**src/rtl/data_tag_decode.sv**
```systemverilog
// data_tag_decode
//   Receive-side counterpart of the sample tagger. Consumes a strobed sample
//   stream whose bit 0 marks the first sample of a window, strips the tag,
//   regenerates window framing and checks each window's length against a
//   programmed value.
//
//   Build option: DATA_TAG_DECODE_STICKY_EN
//     defined     -> err_short/err_long are sticky until err_clr at a posedge
//                    (a new error in the same cycle wins over err_clr)
//     not defined -> errors are one-cycle pulses with the offending data_valid;
//                    err_clr is ignored
//
//   Ports
//     clk          system clock
//     reset        synchronous, active-low reset
//     strobe       one-cycle sample valid
//     data_in      tagged sample, bit 0 = window-start tag
//     expected_len required samples per window (1..2^CNT_W-1)
//     err_clr      clears sticky errors (sticky build only)
//     data_out     accepted sample with bit 0 cleared
//     data_valid   qualifies data_out / sof
//     sof          first sample of a window
//     in_window    set by the first accepted tag, cleared only by reset
//     win_count    1-based index of the current sample in its window
//     last_len     length of the most recently closed window
//     len_valid    one-cycle pulse when last_len updates
//     err_short    closed window was shorter than expected_len
//     err_long     window grew past expected_len without a tag
//     win_total    number of windows started (wraps)
//
//   state | meaning
//   ------+-------------------------------------------------------------
//   SEEK  | waiting for the first tag; untagged samples are discarded
//   RUN   | framing windows; only reset returns to SEEK

module data_tag_decode #(
    parameter int DATA_W = 16,
    parameter int CNT_W  = 16
) (
    input  logic              clk,
    input  logic              reset,
    input  logic              strobe,
    input  logic [DATA_W-1:0] data_in,
    input  logic [CNT_W-1:0]  expected_len,
    input  logic              err_clr,
    output logic [DATA_W-1:0] data_out,
    output logic              data_valid,
    output logic              sof,
    output logic              in_window,
    output logic [CNT_W-1:0]  win_count,
    output logic [CNT_W-1:0]  last_len,
    output logic              len_valid,
    output logic              err_short,
    output logic              err_long,
    output logic [CNT_W-1:0]  win_total
);

    typedef enum logic {SEEK, RUN} state_t;

    localparam logic [CNT_W-1:0] CNT_MAX = '1;
    localparam logic [CNT_W-1:0] CNT_ONE = CNT_W'(1);

    state_t           state_q, state_d;
    logic             long_seen_q, long_seen_d;
    logic [CNT_W-1:0] cnt_d;
    logic             accept, start, close;
    logic             new_short, new_long;
    logic             tag;

    assign tag = data_in[0];

    always_comb begin
        state_d     = state_q;
        long_seen_d = long_seen_q;
        cnt_d       = win_count;
        accept      = 1'b0;
        start       = 1'b0;
        close       = 1'b0;
        new_short   = 1'b0;
        new_long    = 1'b0;
        if (strobe) begin
            case (state_q)
                SEEK: begin
                    if (tag) begin
                        state_d     = RUN;
                        accept      = 1'b1;
                        start       = 1'b1;
                        cnt_d       = CNT_ONE;
                        long_seen_d = 1'b0;
                    end
                end
                RUN: begin
                    accept = 1'b1;
                    if (tag) begin
                        close       = 1'b1;
                        new_short   = (win_count < expected_len);
                        start       = 1'b1;
                        cnt_d       = CNT_ONE;
                        long_seen_d = 1'b0;
                    end else if (win_count != CNT_MAX) begin
                        cnt_d = win_count + CNT_ONE;
                        // New count equals expected_len+1; the flag keeps it
                        // to one report even if expected_len moves mid-window.
                        if (win_count == expected_len && !long_seen_q) begin
                            new_long    = 1'b1;
                            long_seen_d = 1'b1;
                        end
                    end
                end
                default: state_d = SEEK;
            endcase
        end
    end

    always_ff @(posedge clk) begin
        if (!reset) begin
            state_q     <= SEEK;
            long_seen_q <= 1'b0;
            data_out    <= '0;
            data_valid  <= 1'b0;
            sof         <= 1'b0;
            in_window   <= 1'b0;
            win_count   <= '0;
            last_len    <= '0;
            len_valid   <= 1'b0;
            err_short   <= 1'b0;
            err_long    <= 1'b0;
            win_total   <= '0;
        end else begin
            state_q     <= state_d;
            long_seen_q <= long_seen_d;
            data_valid  <= accept;
            sof         <= start;
            len_valid   <= close;
            win_count   <= cnt_d;
            if (accept)
                data_out <= {data_in[DATA_W-1:1], 1'b0};
            if (start) begin
                in_window <= 1'b1;
                win_total <= win_total + CNT_ONE;
            end
            if (close)
                last_len <= win_count;
`ifdef DATA_TAG_DECODE_STICKY_EN
            err_short <= new_short | (err_short & ~err_clr);
            err_long  <= new_long  | (err_long  & ~err_clr);
`else
            err_short <= new_short;
            err_long  <= new_long;
`endif
        end
    end

`ifndef DATA_TAG_DECODE_STICKY_EN
    logic unused_err_clr;
    assign unused_err_clr = err_clr;
`endif

endmodule

```
**config.mk**
```make
export PLATFORM = asap7
export DESIGN_NAME = data_tag_decode
export DESIGN_NICKNAME = d
export VERILOG_FILES = /design/src/rtl/data_tag_decode.sv
export SDC_FILE = /design/constraint.sdc
export NUM_CORES = 1
export LEC_CHECK = 0
export BUFFER_PORTS_ARGS = -buffer_cell BUFx2_ASAP7_75t_R
export CAP_MARGIN = 20
export CORE_ASPECT_RATIO = 1.4
export CORE_UTILIZATION = 45
export CORNER = BC
export CTS_CLUSTER_DIAMETER = 30
export DETAILED_ROUTE_END_ITERATION = 10
export PLACE_DENSITY = 0.81
export RECOVER_POWER = 25
export SYNTH_ARGS = -nofsm -noshare
export SYNTH_HDL_FRONTEND = slang
export SYNTH_SLANG_ARGS = --single-unit
```
**constraint.sdc**
```tcl
# times in ps, capacitances in fF
create_clock -name clk -period 195 [get_ports clk]
set_input_delay 39 -clock clk [delete_from_list [all_inputs] [get_ports clk]]
set_output_delay 39 -clock clk [all_outputs]
set_load 3 [all_outputs]
```
Word-level counts from Yosys, hierarchy flattened
Index checks and enable logic that the tools add are counted.
- bits in registers: 71
- output and inout bits: 70
- logic and storage cells: 47
- $add $sub $neg: 2
- order comparisons: 1
- equal/unequal tests: 5
- mux-type cells: 17
- bitwise operators: 4
- reduce and logical (&&, ||, !) cells: 6
- operator list (kind ; count):
    $mux 16 ; 3
    $add 16x1->16 const B ; 2
    $pmux 16 s2 ; 1
    $eq 16x16->1 ; 1
    $lt 16x16->1 ; 1
    $ne 16x16->1 const B ; 1
    $mux 1 ; 11
    $reduce_and 4->1 ; 2
    $ne 3x2->1 const B ; 2
    $reduce_or 5->1 ; 1
    $not 1->1 ; 4
    $pmux 1 s2 ; 2
    $reduce_and 3->1 ; 1
    $ne 2x2->1 const B ; 1
    $logic_and 1x1->1 ; 1
    $logic_not 1->1 ; 1

Logic depth before layout (Yosys ltp)
- depth in word-level cells: 6
- gate-level depth with buffers: 8
- mapped depth without buffers: 5

Worst setup path after synthesis
OpenSTA, ideal clock, no wires.
- path kind: register to register
- start: register win_count[4]
- end: register win_count[14]
- setup time: 10.1 ps
- data arrival time: 205.6 ps
- setup slack: -20.7 ps
- stages on the path, launching flop included: 8
- buffers on the path: 2
- period minus slack after synthesis: 215.7 ps
- cells stage by stage: DFFHQNx1 OR5x1 OR4x1 BUFx6f OA211x2 BUFx6f AO21x1 OA211x2
- cells in the longest elaborated chain, start to end: 4
- ends and longest elaborated chain (what ; line ; source):
    from (decl) ; 50 ; output logic [CNT_W-1:0] win_count,
    from (signal assigned) ; 135 ; win_count <= cnt_d;
    $add 16x1->16 ; 101 ; cnt_d = win_count + CNT_ONE;
    $mux 16 ; 100 ; end else if (win_count != CNT_MAX) begin
    $mux 16 ; 94 ; if (tag) begin
    $pmux 16 s2 ; 82 ; case (state_q)
Parallel ways exist; a longest one is shown, timed or not. The select of a mux whose other input is x is not followed.
A chain may end at the register's enable or synchronous reset.

Final worst setup path
- start: register win_count[7]
- end: register win_count[13]
Same word-level chain as after synthesis.

==> flow_metrics.tcl <==
set metrics [dict create \
    status "finished, violations left" \
    violations "setup timing" \
    cp-end-kind "flop" \
    synth_top_area_share_pct 39.5 \
    p_leak_nw 45.4 \
    seqPwrFrac_pct 51.4 \
    die_w_um 11.1 \
    wire_per_inst_um 1.78 \
    hp-start "reset" \
    numPortBuffers 103 \
    synth_ff_type "DFFHQNx1" \
    internal-power_mw 0.836 \
    drt_iter0_drc 93 \
    slowest_delay_ps 39 \
    grt-ovfl-total 0 \
    drv_cap 0 \
    p_sw_mw 0.291 \
    swShare_pct 25.8 \
    synthAdderAreaFrac_pct 1.00 \
    reg2reg_depth 6 \
    worstPathMaxFanout 5 \
    powerDensity_mw_per_mm2 17000 \
    grt_usage_pct 8.74 \
    synth_common_cells "79 x INVx1, 71 x DFFHQNx1, 46 x OA211x2" \
    synthTopCellsByArea "DFFHQNx1 39%, OA211x2 10%, INVx1 6.6%, OR3x1 5.0%, NAND2x1 4.3%" \
    finalSetupViolCount 9 \
    dr.pass1.iters 4 \
    finalHoldViolCount 0 \
    rsz0062_at_grt "yes" \
    clock_latency_ps 47 \
    crit_arrival_ps 245 \
    drive_gt1_share_pct 48.3 \
    clock-sinks 71 \
    yosysSeqAreaShare_pct 39.5 \
    nets 588 \
    relSlewSlack_pct 72.4 \
    ys_warn_count 1 \
    ys_types 34 \
    yosys.area.top_type "DFFHQNx1" \
    synth_fp_nets 453 \
    hpwl_um 892 \
    num_io_pins 106 \
    synth-compound-area-share_pct 22.6 \
    fin_crit_sh_pct 103 \
    clockPowerShare_pct 34.1 \
    rrSetupSlack_ps -6 \
    synth_xor_xnor_area_share_pct 5.50 \
    cp_cell_sequence "OR5x1, OR4x1, BUFx6f, OR4x2, AO32x1, OA21x2" \
    synth-seq-cells 71 \
    drv_slew 0 \
    start_util_pct 45.6 \
    htree_levels 3 \
    hold_path_depth 2 \
    grt_max_degree 44 \
    skew_ps 2.91 \
    numCtsBuffers 9 \
    async_flop_share_pct 0 \
    dieArea_um2 164 \
    utilization_pct 57.6 \
    crit_type "reg2reg" \
    holdWs_ps 8.48 \
    vias_per_cell 6.40 \
    worst_pin_slew_ps 88.3 \
    drtAntennaViolNets 0 \
    num_antenna_cells 0 \
    crit_path_start_kind "flop" \
    reg2reg_from "win_count[7]$_SDFFE_PN0P_" \
    peakVddDrop_mv 4.99 \
    clkTransAtPathRegs_ps 18 \
    cts-root-buf "BUFx4" \
    avgSynthCellArea_um2 0.126 \
    crit_required_ps 239 \
    grt_pass1_vias 4147 \
    synth-simple-area-share_pct 19.7 \
    rows 47 \
    drc_errors 0 \
    cts_tree "built" \
    min_path_type "in2reg" \
    synth_area_um2 52.4 \
    synth_comb_area_leader "compound AO/OA/AOI/OAI gates" \
    synth_cells 417 \
    finalWorstSetupSlack_ps -6.39 \
    area_growth_pct 26.5 \
    fmax_mhz 4970 \
    period_minus_slack_ps 201 \
    grt_first_pass_wirelength_um 1850 \
    routed-via-count 4165 \
    routabilityCongestion 0.575 \
    yosysMostFrequentCell "INVx1" \
    combPwrFrac_pct 14.6 \
    totalWireLength_um 1160 \
    cts_buffer_depth 2 \
    fp.dieH_um 14.8 \
    min_to "sof$_SDFF_PN0_" \
    core_area_um2 115 \
    cp_slowest_cell "DFFHQNx1" \
    rr_endpoint "win_count[13]$_SDFFE_PN0P_" \
]
critical path, delay by kind of cell, from the launching register on:
family                 cells  cell delay [ps]
buffers and inverters      1               19
DFF                        1               39
and+or+nand+nor            3              101
AOI/OAI and AO/OA          2               38
power by group through the flow:
| stage | Clock (mW) | Sequential, mW | Combinational [mW] |
|---|---|---|---|
| finish | 0.384 | 0.579 | 0.164 |
| global route | 0.402 | 0.579 | 0.171 |
| CTS | 0.386 | 0.579 | 0.165 |
| detailed placement | 0 | 0.598 | 0.162 |
| global placement | 0 | 0.598 | 0.159 |
| floorplan | 0 | 0.598 | 0.112 |
state kept, by name (all words and copies together) (netlist names):
signal / flops
sof: 1
err_long: 1
win_total: 16
len_valid: 1
long_seen_q: 1
err_short: 1
state_q: 1
in_window: 1
win_count: 16
last_len: 16
data_out: 15
data_valid: 1
what timing repair did:
item,in CTS,in global routing
setup buffers,6,1
gates resized for setup,2,0
pin swaps,8,5
gates cloned,2,0
endpoints found under the setup margin,6,16
hold buffers,0,0
cells by family after synthesis:
| family | after synthesis |
|---|---|
| AOI/OAI and AO/OA | 101 |
| and+or+nand+nor | 113 |
| xor gates and xnor gates | 18 |
| DFF | 71 |
| adders and majority gates | 4 |
| other | 1 |
| buffers and inverters | 109 |
layout by cell type, fill, tap and decap left out, drive strengths merged, types with 7 or more instances in the layout:
| master | synthesis | final |
|---|---|---|
| AND2 | 13 | 13 |
| AND3 | 16 | 16 |
| AND4 | 7 | 7 |
| AO21 | 8 | 8 |
| AO22 | 9 | 9 |
| AO32 | 8 | 8 |
| BUF | 30 | 168 |
| DFFHQN | 71 | 71 |
| INV | 79 | 81 |
| NAND2 | 26 | 26 |
| OA21 | 11 | 11 |
| OA211 | 46 | 46 |
| OAI21 | 8 | 8 |
| OR3 | 31 | 31 |
| OR4 | 8 | 8 |
| XNOR2 | 8 | 8 |
| XOR2 | 10 | 10 |
layer usage:
| layer | GRT usage, % | routed length (um) |
|---|---|---|
| M2 | 15.8 | 378 |
| M3 | 19.1 | 600 |
| M4 | 3.54 | 119 |
| M5 | 3.92 | 59 |
| M6 | 0 | 0 |
| M7 | 0 | 0 |
worst max-delay path by stage:
stage | startpoint | end | slack [ps] | cells past startpoint
6_report | win_count[7]$_SDFFE_PN0P_ | win_count[13]$_SDFFE_PN0P_ | -6 | 6
5_1_grt | win_count[7]$_SDFFE_PN0P_ | win_count[13]$_SDFFE_PN0P_ | -10 | 6
4_1_cts | win_count[4]$_SDFFE_PN0P_ | win_count[13]$_SDFFE_PN0P_ | -9 | 6
3_5_place_dp | win_count[7]$_SDFFE_PN0P_ | win_count[13]$_SDFFE_PN0P_ | -11 | 6
3_3_place_gp | win_count[7]$_SDFFE_PN0P_ | win_count[13]$_SDFFE_PN0P_ | -9 | 6
2_1_floorplan | win_count[3]$_SDFFE_PN0P_ | win_count[14]$_SDFFE_PN0P_ | -20 | 8
cell type report:
| class | instances | area, um^2 |
|---|---|---|
| Clock inverter | 2 | 0.146 |
| Tie cell | 1 | 0.0437 |
| Sequential cell | 71 | 20.7 |
| Fill cell | 596 | 48.8 |
| Inverter | 79 | 3.46 |
| Clock buffer | 14 | 1.53 |
| Timing Repair Buffer | 154 | 12.1 |
| Tap cell | 94 | 2.74 |
| Multi-Input combinational cell | 236 | 25.6 |
through the flow:
stage / std cells / worst slack (ps) / total power [mW] / TNS, ps / cell area, um^2
6_report: 651 / -6.39 / 1.13 / -20.2 / 66.4
3_3_place_gp: 626 / -8.90 / 0.758 / -31.6 / 63.9
4_1_cts: 650 / -8.91 / 1.13 / -34.7 / 66.3
5_1_grt: 651 / -10.5 / 1.15 / -67.3 / 66.4
2_1_floorplan: 417 / -19.7 / 0.710 / -190 / 52.5
3_5_place_dp: 626 / -10.9 / 0.760 / -45.9 / 63.9
No activity file was read; power rests on OpenSTA's default activity.
